`src/rtl/reaper_io_pkg.sv`:
```
// Shared types and widths for the processor IN path: FSM encoding, bus widths and
// the switch-word extension helper.
package reaper_io_pkg;

  localparam int IO_SW_W = 18;
  localparam int DATA_W  = 32;

  typedef enum logic [1:0] {
    IDLE       = 2'd0,
    WAIT_PRESS = 2'd1,
    DONE       = 2'd2
  } io_state_e;

  function automatic logic [DATA_W-1:0] extend_sw(input logic [IO_SW_W-1:0] sw,
                                                  input logic               sign_ext);
    return {{(DATA_W-IO_SW_W){sign_ext & sw[IO_SW_W-1]}}, sw};
  endfunction

endpackage

```
`src/rtl/io_input_controller_if.sv`:
```
// Board-pin / processor-side bundle for the IN controller. The slave modport is the
// controller itself; the master modport is whatever drives the pins and the request.
interface io_input_controller_if;
  import reaper_io_pkg::*;

  logic                Raw_Button_I;
  logic [IO_SW_W-1:0]  Raw_Input;
  logic                In_Request;
  logic                Interrupt;
  logic [DATA_W-1:0]   Data_In;
  logic                Data_Valid;
  logic [7:0]          Press_Count;

  modport master (
    output Raw_Button_I, Raw_Input, In_Request,
    input  Interrupt, Data_In, Data_Valid, Press_Count
  );

  modport slave (
    input  Raw_Button_I, Raw_Input, In_Request,
    output Interrupt, Data_In, Data_Valid, Press_Count
  );

endinterface

```
`src/rtl/io_debounce.sv`:
```
// Synchronises an active-low asynchronous button, debounces it with a stability
// counter and emits a one-cycle pulse when the clean level goes to "pressed".
module io_debounce #(
  parameter int DEBOUNCE_CYCLES = 50000,
  parameter int CNT_W           = 16
) (
  input  logic clk,
  input  logic rst,
  input  logic raw_n,
  output logic press
);

  logic             sync1;
  logic             btn;
  logic             clean;
  logic             clean_d;
  logic [CNT_W-1:0] cnt;

  // The synchroniser carries the inverted pin, so its cleared state means "released".
  // NOTE: sequential state uses non-blocking assignments so every flop samples pre-edge values.
  always_ff @(posedge clk or posedge rst) begin
    if (rst) begin
      sync1   <= 1'b0;
      btn     <= 1'b0;
      clean   <= 1'b0;
      clean_d <= 1'b0;
      press   <= 1'b0;
      cnt     <= '0;
    end else begin
      sync1   <= ~raw_n;
      btn     <= sync1;
      clean_d <= clean;
      press   <= clean & ~clean_d;
      if (btn == clean) begin
        cnt <= '0;
      end else if (cnt == CNT_W'(DEBOUNCE_CYCLES - 1)) begin
        clean <= btn;
        cnt   <= '0;
      end else begin
        cnt <= cnt + 1'b1;
      end
    end
  end

endmodule

```
`src/rtl/io_input_controller.sv`:
```
// Processor IN-path controller: stalls the core while an IN waits for a debounced
// button press, then latches the extended switch word and pulses Data_Valid.
module io_input_controller
  import reaper_io_pkg::*;
#(
  parameter int DEBOUNCE_CYCLES = 50000,
  parameter int CNT_W           = 16,
  parameter bit SIGN_EXTEND     = 1'b0
) (
  input  logic                  Sys_Clock,
  input  logic                  Reset,
  io_input_controller_if.slave  io
);

  logic               press;
  logic [IO_SW_W-1:0] sw_s1;
  logic [IO_SW_W-1:0] sw_s2;
  io_state_e          state;

  io_debounce #(
    .DEBOUNCE_CYCLES (DEBOUNCE_CYCLES),
    .CNT_W           (CNT_W)
  ) u_debounce (
    .clk   (Sys_Clock),
    .rst   (Reset),
    .raw_n (io.Raw_Button_I),
    .press (press)
  );

  always_ff @(posedge Sys_Clock or posedge Reset) begin
    if (Reset) begin
      sw_s1          <= '0;
      sw_s2          <= '0;
      state          <= IDLE;
      io.Data_In     <= '0;
      io.Data_Valid  <= 1'b0;
      io.Press_Count <= '0;
    end else begin
      sw_s1         <= io.Raw_Input;
      sw_s2         <= sw_s1;
      io.Data_Valid <= 1'b0;
      case (state)
        IDLE: begin
          if (io.In_Request) state <= WAIT_PRESS;
        end
        WAIT_PRESS: begin
          // A withdrawn request wins over a coincident press: the IN is no longer live.
          if (!io.In_Request) begin
            state <= IDLE;
          end else if (press) begin
            state          <= DONE;
            io.Data_In     <= extend_sw(sw_s2, SIGN_EXTEND);
            io.Data_Valid  <= 1'b1;
            io.Press_Count <= io.Press_Count + 1'b1;
          end
        end
        DONE:    state <= IDLE;
        default: state <= IDLE;
      endcase
    end
  end

  // Gated by Reset so the stall drops immediately, even with In_Request still high.
  assign io.Interrupt = io.In_Request & ~Reset & (state != DONE);

endmodule

```
`src/flat_wrapper.sv`:
```
// flat-port wrapper written by rule: the top's interface ports become plain ports
module io_input_controller_flat import reaper_io_pkg::*;
#(
  parameter int DEBOUNCE_CYCLES = 50000,
  parameter int CNT_W           = 16,
  parameter bit SIGN_EXTEND     = 1'b0
)
  (Sys_Clock, Reset, io_Raw_Button_I, io_Raw_Input, io_In_Request, io_Interrupt, io_Data_In, io_Data_Valid, io_Press_Count);
  io_input_controller_if io_i ();
  input  logic Sys_Clock;
  input  logic Reset;
  input wire logic [$bits(io_i.Raw_Button_I)-1:0] io_Raw_Button_I;
  input wire logic [$bits(io_i.Raw_Input)-1:0] io_Raw_Input;
  input wire logic [$bits(io_i.In_Request)-1:0] io_In_Request;
  output wire logic [$bits(io_i.Interrupt)-1:0] io_Interrupt;
  output wire logic [$bits(io_i.Data_In)-1:0] io_Data_In;
  output wire logic [$bits(io_i.Data_Valid)-1:0] io_Data_Valid;
  output wire logic [$bits(io_i.Press_Count)-1:0] io_Press_Count;
  assign io_i.Raw_Button_I = io_Raw_Button_I;
  assign io_i.Raw_Input = io_Raw_Input;
  assign io_i.In_Request = io_In_Request;
  assign io_Interrupt = io_i.Interrupt;
  assign io_Data_In = io_i.Data_In;
  assign io_Data_Valid = io_i.Data_Valid;
  assign io_Press_Count = io_i.Press_Count;
  io_input_controller #(.DEBOUNCE_CYCLES(DEBOUNCE_CYCLES), .CNT_W(CNT_W), .SIGN_EXTEND(SIGN_EXTEND)) u_core (.Sys_Clock(Sys_Clock), .Reset(Reset), .io(io_i));
endmodule
```
`config.mk`:
```
export PLATFORM = ihp-sg13g2
export DESIGN_NAME = io_input_controller_flat
export DESIGN_NICKNAME = d
export VERILOG_FILES = /design/src/rtl/reaper_io_pkg.sv /design/src/rtl/io_input_controller_if.sv /design/src/rtl/io_debounce.sv /design/src/rtl/io_input_controller.sv /design/src/flat_wrapper.sv
export SDC_FILE = /design/constraint.sdc
export NUM_CORES = 1
export LEC_CHECK = 0
export BUFFER_PORTS_ARGS = -buffer_cell sg13g2_buf_2
export CORE_MARGIN = 20
export CORE_UTILIZATION = 50
export CTS_CLUSTER_DIAMETER = 40
export DETAILED_ROUTE_END_ITERATION = 8
export PLACE_DENSITY = 0.76
export SLEW_MARGIN = 10
export SYNTH_ARGS = -nofsm -noshare
export SYNTH_HDL_FRONTEND = slang
export SYNTH_SLANG_ARGS = --single-unit
```
`constraint.sdc`:
```
create_clock -name Sys_Clock -period 3.2 [get_ports Sys_Clock]
set_input_delay 0.48 -clock Sys_Clock [delete_from_list [all_inputs] [get_ports Sys_Clock]]
set_output_delay 0.48 -clock Sys_Clock [all_outputs]
set_load 0.01 [all_outputs]
```
`ihp-sg13g2_excerpts/config.mk`:
```
# Some lines of ihp-sg13g2/config.mk
# The design's config.mk overrides what is set with ?=.
export DONT_USE_CELLS += \
sg13g2_lgcp_1 \
sg13g2_sighold \
sg13g2_slgcp_1 \
sg13g2_dfrbp_2
export CORE_MARGIN ?= 17.5
export PLACE_DENSITY ?= 0.65
export MIN_ROUTING_LAYER    ?= Metal2
export MAX_ROUTING_LAYER    ?= Metal5
```
`ihp-sg13g2_excerpts/tech.lef`:
```
# Some lines of ihp-sg13g2/lef/sg13g2_tech.lef
LAYER Metal1
  TYPE ROUTING ;
  DIRECTION HORIZONTAL ;
  PITCH 0.42 ;
  WIDTH 0.16 ;
END Metal1
LAYER Metal2
  TYPE ROUTING ;
  DIRECTION VERTICAL ;
  PITCH 0.48 ;
  WIDTH 0.20 ;
END Metal2
LAYER Metal3
  TYPE ROUTING ;
  DIRECTION HORIZONTAL ;
  PITCH 0.42 ;
  WIDTH 0.20 ;
END Metal3
LAYER Metal4
  TYPE ROUTING ;
  DIRECTION VERTICAL ;
  PITCH 0.48 ;
  WIDTH 0.20 ;
END Metal4
LAYER Metal5
  TYPE ROUTING ;
  DIRECTION HORIZONTAL ;
  PITCH 0.42 ;
  WIDTH 0.20 ;
END Metal5
# Some lines of ihp-sg13g2/lef/sg13g2_stdcell.lef
SITE CoreSite
  CLASS CORE ;
  SIZE 0.48 BY 3.78 ;
END CoreSite
```
`ihp-sg13g2_excerpts/setRC.tcl`:
```
# Some lines of ihp-sg13g2/setRC.tcl
# kohm/um and pF/um, for estimates until the routed wires are extracted.
set_layer_rc -layer Metal2 -resistance 2.53519E-03 -capacitance 1.69121E-04
set_layer_rc -layer Metal3 -resistance 1.54329E-03 -capacitance 1.82832E-04
set_layer_rc -layer Metal4 -resistance 6.31424E-04 -capacitance 1.66454E-04
set_layer_rc -layer Metal5 -resistance 6.84051E-04 -capacitance 8.57431E-05
set_wire_rc -signal -resistance 2.07259E-03 -capacitance 1.73072E-04
set_wire_rc -clock -resistance 2.48603E-03 -capacitance 1.44812E-04
```
`ihp-sg13g2_excerpts/cells.lib`:
```
/* Excerpt of the cell library that the flow read, with its values unchanged. It holds, for a
   selection of cell families, the type with the most total area after synthesis of run 1. Some
   cells of the worst setup path after layout of run 1 are included. Delay tables are given for some
   arcs of that path, cut to the rows and columns near its slews and loads. Further tables are
   examples, with their first few index points only. Everything else is left out. */
/* ihp-sg13g2/lib/sg13g2_stdcell_typ_1p20V_25C.lib */
library (sg13g2_stdcell_typ_1p20V_25C) {
  delay_model : table_lookup;
  capacitive_load_unit (1,pf);
  leakage_power_unit : "1pW";
  time_unit : "1ns";
  voltage_unit : "1V";
  nom_temperature : 25;
  nom_voltage : 1.2;
  operating_conditions (sg13g2_stdcell_typ_1p20V_25C) {
    process : 1;
    temperature : 25;
    voltage : 1.2;
  }
  power_lut_template (POWER_7x7ds1) {
    variable_1 : input_transition_time;
    variable_2 : total_output_net_capacitance;
  }
  lu_table_template (TIMING_DELAY_7x7ds1) {
    variable_1 : input_net_transition;
    variable_2 : total_output_net_capacitance;
  }
  power_lut_template (passive_POWER_7x1ds1) {
    variable_1 : input_transition_time;
  }
  cell (sg13g2_and3_1) {
    area : 12.7008;
    pin (X) {
      direction : "output";
      function : "(A*B*C)";
      timing () {
        related_pin : "B";
        timing_sense : positive_unate;
        timing_type : combinational;
        cell_rise (TIMING_DELAY_7x7ds1) {
          index_1 ("0.0966, 0.174");
          index_2 ("0.001, 0.0234");
          values ( \
            "0.129781, 0.205969", \
            "0.152556, 0.230409" \
          );
        }
      }
    }
    pin (A) {
      direction : "input";
      capacitance : 0.00253572;
      rise_capacitance : 0.0025286;
      fall_capacitance : 0.00254283;
    }
    pin (B) {
      direction : "input";
      capacitance : 0.00251441;
      rise_capacitance : 0.00255653;
      fall_capacitance : 0.00247229;
    }
    pin (C) {
      direction : "input";
      capacitance : 0.00252248;
      rise_capacitance : 0.00257661;
      fall_capacitance : 0.00246835;
    }
  }
  cell (sg13g2_buf_2) {
    area : 9.072;
    pin (X) {
      direction : "output";
      function : "A";
      timing () {
        related_pin : "A";
        timing_sense : positive_unate;
        timing_type : combinational;
        cell_rise (TIMING_DELAY_7x7ds1) {
          index_1 ("0.0186, 0.0966");
          index_2 ("0.001, 0.0468");
          values ( \
            "0.0560683, 0.126202", \
            "0.0935084, 0.164723" \
          );
        }
        cell_fall (TIMING_DELAY_7x7ds1) {
          index_1 ("0.0186, 0.0966, 0.174");
          index_2 ("0.001, 0.0468");
          values ( \
            "0.0610477, 0.122568", \
            "0.0973287, 0.160149", \
            "0.121182, 0.185907" \
          );
        }
      }
    }
    pin (A) {
      direction : "input";
      capacitance : 0.00261926;
      rise_capacitance : 0.002663;
      fall_capacitance : 0.00257552;
    }
  }
  cell (sg13g2_dfrbpq_1) {
    area : 48.9888;
    cell_leakage_power : 510.516;
    pin (Q) {
      direction : "output";
      function : "IQ";
    }
    pin (CLK) {
      direction : "input";
      capacitance : 0.00276968;
      rise_capacitance : 0.00296935;
      fall_capacitance : 0.00253673;
      internal_power () {
        rise_power (passive_POWER_7x1ds1) {
          index_1 ("0.0186, 0.0966, 0.174");
          values ( \
            "0.0110468, 0.0106605, 0.0106869" \
          );
        }
      }
    }
    pin (D) {
      direction : "input";
      capacitance : 0.00141962;
      rise_capacitance : 0.00140953;
      fall_capacitance : 0.00142972;
    }
    pin (RESET_B) {
      direction : "input";
      capacitance : 0.00508666;
      rise_capacitance : 0.00509659;
      fall_capacitance : 0.00507838;
    }
    ff (IQ,IQN) {
      clear : "RESET_B'";
      clocked_on : "CLK";
      next_state : "D";
    }
  }
  cell (sg13g2_inv_1) {
    area : 5.4432;
    pin (Y) {
      direction : "output";
      function : "!(A)";
      timing () {
        related_pin : "A";
        timing_sense : negative_unate;
        timing_type : combinational;
        cell_rise (TIMING_DELAY_7x7ds1) {
          index_1 ("0.0186, 0.0966, 0.174");
          index_2 ("0.039, 0.0648");
          values ( \
            "0.128137, 0.199515", \
            "0.172342, 0.243951", \
            "0.211237, 0.285953" \
          );
        }
      }
    }
    pin (A) {
      direction : "input";
      capacitance : 0.00286745;
      rise_capacitance : 0.0029192;
      fall_capacitance : 0.00281571;
    }
  }
  cell (sg13g2_mux2_1) {
    area : 18.144;
    cell_leakage_power : 246.339;
    pin (X) {
      direction : "output";
      function : "(!S*A0)+(S*A1)";
      internal_power () {
        related_pin : "S";
        rise_power (POWER_7x7ds1) {
          index_1 ("0.0186, 0.0966");
          index_2 ("0.001, 0.0234, 0.039");
          values ( \
            "0.00907677, 0.00945737, 0.00948487", \
            "0.00898543, 0.00934673, 0.00940513" \
          );
        }
      }
    }
    pin (A0) {
      direction : "input";
      capacitance : 0.00278055;
      rise_capacitance : 0.00282301;
      fall_capacitance : 0.00273808;
    }
    pin (A1) {
      direction : "input";
      capacitance : 0.00288461;
      rise_capacitance : 0.0029269;
      fall_capacitance : 0.00284232;
    }
    pin (S) {
      direction : "input";
      capacitance : 0.00505031;
      rise_capacitance : 0.00509659;
      fall_capacitance : 0.00500403;
    }
  }
  cell (sg13g2_nor2_1) {
    area : 7.2576;
    cell_leakage_power : 82.9235;
    pin (Y) {
      direction : "output";
      function : "!(A+B)";
    }
    pin (A) {
      direction : "input";
      capacitance : 0.00304068;
      rise_capacitance : 0.00301218;
      fall_capacitance : 0.00306918;
    }
    pin (B) {
      direction : "input";
      capacitance : 0.00291906;
      rise_capacitance : 0.00299277;
      fall_capacitance : 0.00284534;
    }
  }
  cell (sg13g2_xnor2_1) {
    area : 14.5152;
    cell_leakage_power : 194.767;
    pin (Y) {
      direction : "output";
      function : "!(A^B)";
    }
    pin (A) {
      direction : "input";
      capacitance : 0.00562179;
      rise_capacitance : 0.00565498;
      fall_capacitance : 0.0055886;
    }
    pin (B) {
      direction : "input";
      capacitance : 0.00508831;
      rise_capacitance : 0.00510961;
      fall_capacitance : 0.00506701;
    }
  }
}
```
### Yosys cells after proc, flatten, opt, wreduce, memory -nomap -nowiden

Index checks and enable logic that the tools add are counted.
W data, S select, Z words.

| storage, ports and cells | value |
|---|---|
| output and inout bits | 42 |
| logic and storage cells | 40 |
| bits in registers | 86 |
| input port bits | 22 |

| cells by class | value |
|---|---|
| bitwise operators | 7 |
| reduce and logical (&&, ||, !) cells | 4 |
| add/sub/neg operators | 2 |
| mux-type cells | 9 |
| eq/ne operators | 6 |

Operators by type and width:

| operator | number |
|---|---|
| $mux W16 | 2 |
| $add A16 B1 Y16 const B | 1 |
| $eq A16 B16 Y1 const B | 1 |
| $add A8 B1 Y8 const B | 1 |
| $mux W2 | 3 |
| $ne A2 B2 Y1 const B | 2 |
| $not A1 Y1 | 4 |
| $pmux W2 S2 | 1 |
| $reduce_and A2 Y1 | 2 |
| $and A1 B1 Y1 | 3 |
| $mux W1 | 3 |
| $ne A3 B3 Y1 const B | 1 |
| $reduce_and A3 Y1 | 1 |
| $eq A2 B1 Y1 const B | 1 |
| $logic_not A2 Y1 | 1 |
| $eq A1 B1 Y1 | 1 |

### Depth between registers and ports, before layout

Gate-level depths: netlist of run 1.

| depth | value |
|---|---|
| depth after elaboration | 3 |
| depth in mapped cells | 5 |
| gate-level depth less buffers | 4 |

### Cells and area by module

A second synthesis of run 1 with hierarchy kept.

| second synthesis, totals | value |
|---|---|
| cell total of the unflattened synthesis | 224 |
| area, all modules | 5726.2 um2 |

Modules (own cells, without submodules):

| module | area an instance (um2) | times used | sequential area each (um2) | cells each |
|---|---|---|---|---|
| io_input_controller | 3993.5 | 1 | 3184.3 | 131 |
| io_debounce | 1732.8 | 1 | 1028.8 | 93 |

### Least setup slack after synthesis of run 1

OpenSTA, ideal clock, no wires.

| timing | value |
|---|---|
| kind | input to output |
| start point | input port Reset |
| end point | output port io_Interrupt |
| data arrival time | 2.091 ns |
| required time | 2.720 ns |
| stages | 2 |
| setup slack | 0.629 ns |
| cells stage by stage | inv_1 -> and3_1 |

| on the way | value |
|---|---|
| longest elaborated chain between the ends | 3 |

Ends and longest elaborated chain:

| item | line | text |
|---|---|---|
| from (decl) | flat_wrapper.sv:11 | `input logic Reset;` |
| $not A1 Y1 | io_input_controller.sv:64 | `assign io.Interrupt = io.In_Request & ~Reset & (state != DONE);` |
| $and A1 B1 Y1 (2 in a row) | io_input_controller.sv:64 |  |
| to (decl) | flat_wrapper.sv:15 | `output wire logic [$bits(io_i.Interrupt)-1:0] io_Interrupt;` |

Every way passes these cells.

### Worst setup path in the final report of run 1

Same ends and word-level chain as after synthesis.

### Cells and area after synthesis of run 1, for the excerpt's cell types

Instances and area:

| cell | number | total area (um2) |
|---|---|---|
| dfrbpq_1 | 86 | 4213.0 |
| mux2_1 | 19 | 344.7 |
| xnor2_1 | 18 | 261.3 |
| nor2_1 | 21 | 152.4 |
| inv_1 | 5 | 27.2 |
| buf_2 | 2 | 18.1 |
| and3_1 | 1 | 12.7 |
| other types (18) | 64 | 613.3 |
| total | 216 | 5642.8 |

### Worst setup path after layout of run 1, arc by arc

Extracted parasitics: loads include the wires, and delays are computed at the effective capacitance, not at the whole load.

| start of the path | value |
|---|---|
| kind | input to output |
| input arrival | 0.4800 ns |

Arc by arc:

| cell | pins | edges | wire delay to the input (ns) | slew at the input (ns) | fanout | load (pF) | cell delay (ns) | arrival at the output (ns) |
|---|---|---|---|---|---|---|---|---|
| buf_2 | A to X | fall to fall | 0.0001 | 0.0002 | 1 | 0.0050 | 0.0578 | 0.5379 |
| inv_1 | A to Y | fall to rise | 0.0000 | 0.0206 | 8 | 0.0397 | 0.1308 | 0.6687 |
| and3_1 | B to X | rise to rise | 0.0008 | 0.1641 | 1 | 0.0043 | 0.1611 | 0.8306 |
| buf_2 | A to X | rise to rise | 0.0000 | 0.0389 | 1 | 0.0132 | 0.0845 | 0.9151 |

| end of the path | value |
|---|---|
| data arrival time | 0.9153 ns |
| required time | 2.7200 ns |
| setup slack | 1.8047 ns |

==> impl_metrics.env, run 1 <==
export IMPL_synth_area_leaders="dfrbpq_1, mux2_1, xnor2_1"
export IMPL_syn_area_sq_um=5643
export IMPL_cp_max_fo=8
export IMPL_outcome="finished with violations"
export IMPL_syn_avg_cell_area_sq_um=26.12
export IMPL_cts_root_buf="buf_4"
export IMPL_clk_latency_ns=0.33
export IMPL_metal3_wirelength_mm=3.269
export IMPL_cts_setup_buffers=0
export IMPL_cp_common_cell="buf_2"
export IMPL_layout_common_cells="dfrbpq_1, buf_2, nor2_1, mux2_1"
export IMPL_violations="fanout limit"
export IMPL_clk_path_buf_depth=2
export IMPL_drc=0
export IMPL_rows=27
export IMPL_worst_path_buf_inv=3
export IMPL_cts_resized=0
export IMPL_vias=1659
export IMPL_max_stage_delay_ns=0.16
export IMPL_grt_antenna_before_repair=0
export IMPL_timing_fmax_mhz=716.7
export IMPL_crit_family="buffers and inverters"
export IMPL_ys_seq_area_share_pct=74.66
export IMPL_fin_cells=305
export IMPL_pre_cts_ws_ns=1.601
export IMPL_initial_core_util_pct=52.36
export IMPL_ys_types=25
export IMPL_core_sq_um=10780
export IMPL_top_layer="Metal4"
export IMPL_synth_seq_cells=86
export IMPL_drtIter0Drc=68
export IMPL_dieArea_sq_um=21380
export IMPL_place_congestion=0.5502
export IMPL_n_tap_cell=0
export IMPL_crit_required_ns=2.72
export IMPL_worstPathCellList="buf_2, inv_1, and3_1, buf_2"
export IMPL_die_w_um=146.2
export IMPL_drive_gt1_share_pct=21.97
export IMPL_worst_pin_slew_ns=0.3455
export IMPL_cts_tree="built"
export IMPL_drv_fanout=1
export IMPL_areaGrowthSynthToFinish_pct=17.27
export IMPL_cts_sinks=86
export IMPL_dpl_hpwl_mm=5.791
export IMPL_rr_startpoint="u_core.state[1]"
export IMPL_finClkSkew_ns=0.003858
export IMPL_cp_end_kind="primary output"
export IMPL_antenna_left=0
export IMPL_yosysTopAreaCell="dfrbpq_1"
export IMPL_cts_htree_levels=4
export IMPL_hold_path_startpoint="u_core.u_debounce.sync1"
export IMPL_final_area_sq_um=6617
export IMPL_crit_slowest_cell="and3_1"
export IMPL_cp_arrival_ns=0.92
export IMPL_leakagePower_uw=0.3052
export IMPL_cts_buffers=17
export IMPL_r2r_slack_ns=1.96
export IMPL_layout_setup_ws_ns=1.805
export IMPL_setup_viol=0
export IMPL_min_path_type="register to register"
export IMPL_antenna_cells=0
export IMPL_layout_nets=319
export IMPL_avgViaCountPerCell=5.439
export IMPL_min_period_ns=1.395
export IMPL_track_usage_pct=5.146
export IMPL_post_route_period_util_pct=43.60
export IMPL_clk_pin_slew_ns=0.03
export IMPL_placed_area_sq_um=6171
export IMPL_crit_type="input port to primary output"
export IMPL_hold_viol=0
export IMPL_hold_end="u_core.u_debounce.btn"
export IMPL_ir_worst_vdd_uv=2419
export IMPL_yosys_warnings=1
export IMPL_synth_top_area_share_pct=74.66
export IMPL_power_density_nw_per_um2=324.9
export IMPL_start_kind="input port"
export IMPL_hold_depth=0
export IMPL_placedCellCount=278
export IMPL_grt_overflow=0
export IMPL_syn_inst=216
export IMPL_ios=64
export IMPL_fp_dieH_um=146.2
export IMPL_drv_slew=0
export IMPL_grt_max_degree=17
export IMPL_routed_wl_metal4_um=118
export IMPL_grt_pass1_wl_mm=12.17
export IMPL_postCtsHoldBufs=0
export IMPL_finalHoldWorstSlack_ns=0.1917
export IMPL_wl_mm=7.628
export IMPL_r2r_end="u_core.io.Data_In[6]"
export IMPL_final_common_cell="dfrbpq_1"
export IMPL_drtPass1Iterations=5
export IMPL_totalNegativeSetupSlack_ns=0
export IMPL_wl_metal2_mm=4.240
export IMPL_reg2reg_depth=4
export IMPL_port_buffers=49
export IMPL_grt_pass1_vias=1890
export IMPL_rsz0062_at_grt="no"
export IMPL_wl_per_cell_um=25.01
export IMPL_cap_violations=0
export IMPL_relSlewSlack_pct=86.22
## worst reg2reg max path, stage by stage, from the launching register on
cell and delay [ns]:
dfrbpq_1 0.18, nand2b_1 0.15, nor2_1 0.31, buf_1 0.28
mux2_1 0.20
## worst max path at each step
stage                                       end     startpoint  cells after the start
final                              io_Interrupt          Reset                      4
after global routing               io_Interrupt          Reset                      4
after CTS                          io_Interrupt          Reset                      4
after detailed placement  u_core.io.Data_In[15]  io_In_Request                      5
after global placement     u_core.io.Data_In[8]  io_In_Request                      5
after floorplan                    io_Interrupt          Reset                      2
## state kept, by name, indices dropped and copies added, names as in the netlist, 2 cells and up
name / flops
u_core.io.Press_Count: 8
u_core.u_debounce.cnt: 16
u_core.state: 2
u_core.io.Data_In: 18
u_core.sw_s2: 18
u_core.sw_s1: 18
## Yosys cell counts (all sizes together)
library cell  instances
nor3                  2
nand3                 6
dfrbpq               86
mux2                 19
nand3b                1
nor2b                 2
buf                  18
and2                  2
inv                   5
nand2                10
or4                   1
xnor2                18
or2                   1
nor4                  7
and3                  1
nand2b                2
and4                  1
nand4                 5
xor2                  5
o21ai                 2
nor2                 21
tielo                 1
## power by group
group	total, uW	switching, uW	internal (uW)
clock	643	257	385
sequential	1470	6.63	1460
combinational	37.5	24.4	13.0
total	2150	288	1860
## through the flow
| step | util, % | total power, uW |
|---|---|---|
| 3_3_place_gp | 57.26 | 1519 |
| 4_1_cts | 61.40 | 2163 |
| 6_report | 61.40 | 2150 |
| 3_5_place_dp | 57.26 | 1521 |
| 5_1_grt | 61.40 | 2204 |
| 2_1_floorplan | - | 1509 |
## layout make-up
class / instances / area, sq um
timing repair buffer: 67 / 575.2
sequential: 86 / 4213
multi-input combinational: 106 / 1254
clock inverter: 10 / 54.43
inverter: 5 / 27.22
clock buffer: 17 / 391.9
tie: 14 / 101.6
fill: 504 / 4160
## kinds of logic (layout without fill, tap and decap cells)
group / after synthesis / count (layout) / share of synthesized area [%]
flip-flops: 86 / 86 / 74.66
AND/OR/NAND/NOR: 62 / 62 / 9.871
XOR/XNOR: 23 / 23 / 5.916
buffers and inverters: 23 / 99 / 2.990
multiplexers: 19 / 19 / 6.109
AO/OA/AOI/OAI: 2 / 2 / 0.3215
other: 1 / 14 / 0.1286
## per-layer routing
layer / global-route usage [%] / vias up
Metal5: 0 / -
Metal3: 8.020 / 25
Metal1: - / 929
Metal4: 0 / 0
Metal2: 13.19 / 705
No activity file was read; power rests on OpenSTA's default activity.
==> inputs of run 2 (changes only) <==
--- a/config.mk
+++ b/config.mk
@@ -5,6 +5,7 @@
 export SDC_FILE = /design/constraint.sdc
 export NUM_CORES = 1
 export LEC_CHECK = 0
+export ABC_AREA = 1
 export BUFFER_PORTS_ARGS = -buffer_cell sg13g2_buf_2
 export CORE_MARGIN = 20
 export CORE_UTILIZATION = 50
==> constraint.sdc (replaced) <==
create_clock -name Sys_Clock -period 1.35 [get_ports Sys_Clock]
set_input_delay 0.2025 -clock Sys_Clock [delete_from_list [all_inputs] [get_ports Sys_Clock]]
set_output_delay 0.2025 -clock Sys_Clock [all_outputs]
set_load 0.01 [all_outputs]
==> impl_metrics.env, run 2 <==
export IMPL_outcome="finished with violations"
export IMPL_violations="fanout limit"
export IMPL_track_usage_pct=5.386
export IMPL_syn_area_sq_um=5534
export IMPL_fp_dieH_um=145.2
export IMPL_port_buffers=49
export IMPL_cp_end_kind="register"
export IMPL_yosys_warnings=1
export IMPL_setup_viol=0
export IMPL_fin_cells=341
export IMPL_post_route_util_pct=64.93
export IMPL_crit_end="u_core.u_debounce.cnt[15]"
export IMPL_crit_required_ns=1.57
export IMPL_synth_seq_cells=86
export IMPL_finClkSkew_ns=0.006679
export IMPL_cts_tree="built"
export IMPL_relSlewSlack_pct=90.42
export IMPL_metal3_wirelength_mm=3.360
export IMPL_r2r_end="u_core.u_debounce.cnt[15]"
export IMPL_syn_inst=222
export IMPL_timing_fmax_mhz=777.4
export IMPL_dpl_hpwl_mm=5.752
export IMPL_ys_seq_area_share_pct=76.13
export IMPL_power_density_nw_per_um2=740.3
export IMPL_synth_flop_cell="dfrbpq_1"
export IMPL_grt_max_degree=17
export IMPL_cp_max_fo=4
export IMPL_cp_arrival_ns=1.51
export IMPL_top_regs="u_core.io.Data_In (18), u_core.sw_s1 (18), u_core.sw_s2 (18)"
export IMPL_synth_common_cells="dfrbpq_1, inv_1, nor2_1"
export IMPL_die_w_um=145.2
export IMPL_wl_metal2_mm=4.528
export IMPL_rows=27
export IMPL_hold_path_startpoint="io_In_Request"
export IMPL_grt_pass1_wl_mm=12.35
export IMPL_cts_htree_levels=4
export IMPL_drtPass1Iterations=4
export IMPL_drv_slew=0
export IMPL_pre_cts_ws_ns=-0.0008683
export IMPL_grt_antenna_before_repair=0
export IMPL_areaGrowthSynthToFinish_pct=25.31
export IMPL_min_period_ns=1.286
export IMPL_hold_viol=0
export IMPL_place_congestion=0.5400
export IMPL_core_sq_um=10680
export IMPL_start_kind="register"
export IMPL_antenna_cells=0
export IMPL_grt_pass1_vias=1859
export IMPL_avgViaCountPerCell=5.176
export IMPL_clk_latency_ns=0.34
export IMPL_cap_violations=0
export IMPL_n_tap_cell=0
export IMPL_cts_buffers=17
export IMPL_clk_path_buf_depth=2
export IMPL_critPathLaunch="u_core.u_debounce.cnt[0]"
export IMPL_synth_area_leaders="dfrbpq_1, mux2_1, nor2_1"
export IMPL_rr_startpoint="u_core.u_debounce.cnt[0]"
export IMPL_wl_per_cell_um=23.28
export IMPL_min_path_type="input port to register"
export IMPL_vias=1765
export IMPL_yosysMostFrequentCell="dfrbpq_1"
export IMPL_syn_avg_cell_area_sq_um=24.93
export IMPL_post_route_period_util_pct=95.28
export IMPL_ys_types=21
export IMPL_cts_sinks=86
export IMPL_placed_area_sq_um=6142
export IMPL_leakagePower_uw=0.2840
export IMPL_r2r_slack_ns=0.06
export IMPL_cts_root_buf="buf_4"
export IMPL_drive_gt1_share_pct=23.46
export IMPL_drc=0
export IMPL_grt_overflow=0
export IMPL_dieArea_sq_um=21080
export IMPL_clk_pin_slew_ns=0.03
export IMPL_final_area_sq_um=6935
export IMPL_layout_common_cells="dfrbpq_1, buf_2, inv_1, buf_1, nor2_1"
export IMPL_wl_mm=7.937
export IMPL_drv_fanout=1
export IMPL_ir_worst_vdd_uv=6746
export IMPL_yosysTopAreaCell="dfrbpq_1"
export IMPL_ios=64
export IMPL_crit_type="register to register"
export IMPL_synth_top_area_share_pct=76.13
export IMPL_final_common_cell="dfrbpq_1"
export IMPL_antenna_left=0
export IMPL_placedCellCount=292
export IMPL_routed_wl_metal4_um=48
export IMPL_finalHoldWorstSlack_ns=0.05810
export IMPL_worst_pin_slew_ns=0.2401
export IMPL_drtIter0Drc=59
export IMPL_layout_nets=355
export IMPL_initial_core_util_pct=51.82
export IMPL_reg2reg_depth=9
export IMPL_layout_setup_ws_ns=0.06366
[run 2: changes by cell type after synthesis, sizes merged, moves of 2 or more]
cell	before	now
nand2	10	13
nand3	6	4
and2	2	0
nand4	5	3
a21oi	0	3
nor2b	2	4
xnor2	18	6
nor4	7	1
inv	5	24
buf	18	16
nor3	2	17
xor2	5	2
[run 2: report_power, final]
part           total (uW)  switching, uW  internal (uW)
Clock                1540            628            915
Sequential           3470           10.8           3460
Combinational         122           62.8           59.0
Total                5130            701           4430
[run 2: worst min path at each step]
stage               slack (ns)         endpoint  depth (start not counted)
floorplan                 0.18  u_core.sw_s2[0]                          0
global placement          0.18  u_core.sw_s2[4]                          0
detailed placement        0.18  u_core.sw_s2[0]                          0
CTS                       0.05  u_core.state[0]                          3
global route              0.04  u_core.state[0]                          3
finish                    0.06  u_core.state[0]                          3
[run 2: logic make-up (layout without fill, tap and decap cells)]
logic type / Yosys count / after routing / share of synthesized area, %
DFF: 86 / 86 / 76.13
other: 1 / 14 / 0.1311
xor gates and xnor gates: 8 / 8 / 2.098
buffers and inverters: 40 / 146 / 4.459
AOI/OAI and AO/OA: 4 / 4 / 0.6557
and+or+nand+nor: 64 / 64 / 10.30
muxes: 19 / 19 / 6.230
[run 2: cell type report]
| cell class | count | area, sq um |
|---|---|---|
| Clock buffer | 17 | 391.9 |
| Clock inverter | 10 | 54.43 |
| Fill cell | 490 | 3745 |
| Inverter | 24 | 134.3 |
| Multi-Input combinational cell | 95 | 1078 |
| Sequential cell | 86 | 4215 |
| Tie cell | 14 | 101.6 |
| Timing Repair Buffer | 95 | 959.8 |
[run 2: through the flow]
stage | power, uW | setup TNS (ns)
after floorplan | 3550 | 0
after global placement | 3582 | 0
after detailed placement | 3587 | -0.0008683
after CTS | 5162 | 0
after global routing | 5270 | -0.001224
final | 5134 | 0
[run 2: per-layer routing]
metal   GRT usage (%)  part of all wire (%)  vias to the layer above
Metal1              -                     -                      992
Metal2          13.60                    57                      757
Metal3          8.540                    42                       16
Metal4              0                  0.60                        0
Metal5              0                     0                        -
[run 2: timing repair]
action / in CTS / in global routing
setup buffers: 0 / 3
resized for setup: 0 / 4
hold endpoints to repair: 19 / 0
endpoints found under the setup margin: 0 / 4
hold buffers: 19 / 0
[run 2: worst max-delay path, stage by stage (launching register included)]
cell and delay (ns):
dfrbpq_2 0.20, nand2_2 0.07, nor3_2 0.10, nand4_1 0.16, nor3_2 0.12, nand3_1 0.15, nor3_2 0.18, nand2_2 0.08
nand2b_2 0.03, nor2b_2 0.09
==> inputs of run 3 (changes only) <==
--- a/config.mk
+++ b/config.mk
@@ -5,7 +5,7 @@
 export SDC_FILE = /design/constraint.sdc
 export NUM_CORES = 1
 export LEC_CHECK = 0
-export ABC_AREA = 1
+export ABC_AREA = 0
 export BUFFER_PORTS_ARGS = -buffer_cell sg13g2_buf_2
 export CORE_MARGIN = 20
 export CORE_UTILIZATION = 50
==> impl_metrics.env, run 3 (synthesis gave the netlist of run 1 again) <==
export IMPL_crit_type="register to register"
export IMPL_cts_htree_levels=4
export IMPL_pre_cts_ws_ns=0.1889
export IMPL_layout_nets=339
export IMPL_cp_arrival_ns=1.30
export IMPL_fp_dieH_um=146.2
export IMPL_grt_pass1_vias=1853
export IMPL_top_regs="u_core.io.Data_In (18), u_core.sw_s1 (18), u_core.sw_s2 (18)"
export IMPL_p_int_uw=4446
export IMPL_cts_buffers=17
export IMPL_setup_viol=0
export IMPL_final_common_cell="dfrbpq_1"
export IMPL_wl_per_cell_um=23.91
export IMPL_worstPathCellList="nand2b_1, nor2_1, buf_8, mux2_1"
export IMPL_n_tap_cell=0
export IMPL_metal3_wirelength_mm=3.242
export IMPL_max_stage_delay_ns=0.31
export IMPL_ios=64
export IMPL_clk_pin_slew_ns=0.03
export IMPL_use_metal2_pct=13.90
export IMPL_p_clk_share_pct=29.9
export IMPL_track_usage_pct=5.226
export IMPL_violations="fanout limit"
export IMPL_wl_mm=7.771
export IMPL_post_route_util_pct=64.78
export IMPL_worst_pin_slew_ns=0.3398
export IMPL_finalHoldWorstSlack_ns=0.09064
export IMPL_worst_path_buf_inv=1
export IMPL_rsz0062_at_grt="no"
export IMPL_crit_slowest_cell="nor2_1"
export IMPL_grt_max_degree=17
export IMPL_port_buffers=49
export IMPL_leakagePower_uw=0.2879
export IMPL_comb_power_share_pct=2.4
export IMPL_post_route_period_util_pct=80.85
export IMPL_cts_root_buf="buf_4"
export IMPL_layout_setup_ws_ns=0.2585
export IMPL_drc=0
export IMPL_drive_gt1_share_pct=23.69
export IMPL_placedCellCount=279
export IMPL_min_period_ns=1.092
export IMPL_finClkSkew_ns=0.01089
export IMPL_metal3_usage_pct=7.758
export IMPL_p_sw_share_pct=13.60
export IMPL_ir_worst_vdd_uv=7797
export IMPL_cts_tree="built"
export IMPL_outcome="finished with violations"
export IMPL_cp_end_kind="register"
export IMPL_antenna_cells=0
export IMPL_antenna_left=0
export IMPL_drtPass1Iterations=4
export IMPL_grt_busiest_layer="Metal2"
export IMPL_clk_latency_ns=0.34
export IMPL_wl_metal2_mm=4.501
export IMPL_rows=27
export IMPL_fin_cells=325
export IMPL_drtIter0Drc=37
export IMPL_drv_fanout=1
export IMPL_timing_fmax_mhz=916.2
export IMPL_totalNegativeSetupSlack_ns=0
export IMPL_crit_required_ns=1.56
export IMPL_dieArea_sq_um=21380
export IMPL_gr_usage_metal4_pct=0
export IMPL_hold_viol=0
export IMPL_grt_antenna_before_repair=0
export IMPL_initial_core_util_pct=52.36
export IMPL_cap_violations=0
export IMPL_cts_setup_buffers=0
export IMPL_avgViaCountPerCell=5.345
export IMPL_areaGrowthSynthToFinish_pct=23.73
export IMPL_switchingPower_uw=699.7
export IMPL_grt_overflow=0
export IMPL_min_path_type="input port to register"
export IMPL_dpl_hpwl_mm=5.646
export IMPL_core_sq_um=10780
export IMPL_p_seq_share_pct=67.7
export IMPL_clk_path_buf_depth=2
export IMPL_crit_family="simple AND/OR/NAND/NOR gates"
export IMPL_die_w_um=146.2
export IMPL_routed_wl_metal4_um=27
export IMPL_grt_pass1_wl_mm=12.18
export IMPL_relSlewSlack_pct=86.45
export IMPL_cts_resized=0
export IMPL_vias=1737
export IMPL_cts_sinks=86
export IMPL_layout_common_cells="dfrbpq_1, buf_2, nor2_1, mux2_1, dlygate4sd3_1"
export IMPL_start_kind="register"
export IMPL_drv_slew=0
export IMPL_power_density_nw_per_um2=737.0
export IMPL_cp_max_fo=8
export IMPL_place_congestion=0.5254
run 3: power groups by stage:
stage | clock network [uW] | registers, uW | logic [uW]
floorplan | 0 | 3520 | 53.5
global placement | 0 | 3520 | 87.6
detailed placement | 0 | 3520 | 90.0
CTS | 1570 | 3480 | 125
global route | 1660 | 3480 | 138
finish | 1540 | 3480 | 125
run 3: timing repair:
action	CTS	global route
hold buffers	19	0
endpoints found under the setup margin	0	0
hold endpoints to repair	19	0
run 3: layout make-up:
class                      count  area, sq um
sequential                    86         4213
fill                         495         3796
multi-input combinational    106         1254
timing repair buffer          87        938.0
clock buffer                  17        391.9
tie                           14        101.6
clock inverter                10        54.43
inverter                       5        29.03
run 3: layer usage:
layer   share of wire (%)  up-vias
Metal1                  -      972
Metal2                 58      759
Metal3                 42        6
Metal4               0.35        0
Metal5                  0        -
run 3: final timing paths:
check                      cells past startpoint               endpoint  slack [ns]            start
max                                            4  u_core.io.Data_In[12]        0.26  u_core.state[1]
min                                            3        u_core.state[0]        0.09    io_In_Request
max reg2reg                                    4  u_core.io.Data_In[12]        0.26  u_core.state[1]
min reg2reg                                    0        u_core.sw_s2[0]        0.19  u_core.sw_s1[0]
max in group asynchronous                      4  u_core.io.Data_In[10]        0.77            Reset
min in group asynchronous                      2   u_core.io.Data_In[4]        0.13            Reset
run 3: worst register-to-register path, delay by kind of cell (launching register included):
family	cells	stage delay (ns)
and+or+nand+nor	2	0.45
DFF	1	0.18
buffers and inverters	1	0.18
muxes	1	0.16
run 3: stage by stage:
step | cell area, sq um | total power, uW
floorplan | 5739 | 3569
global placement | 6225 | 3603
detailed placement | 6225 | 3607
CTS | 6982 | 5180
global route | 6982 | 5281
finish | 6982 | 5146
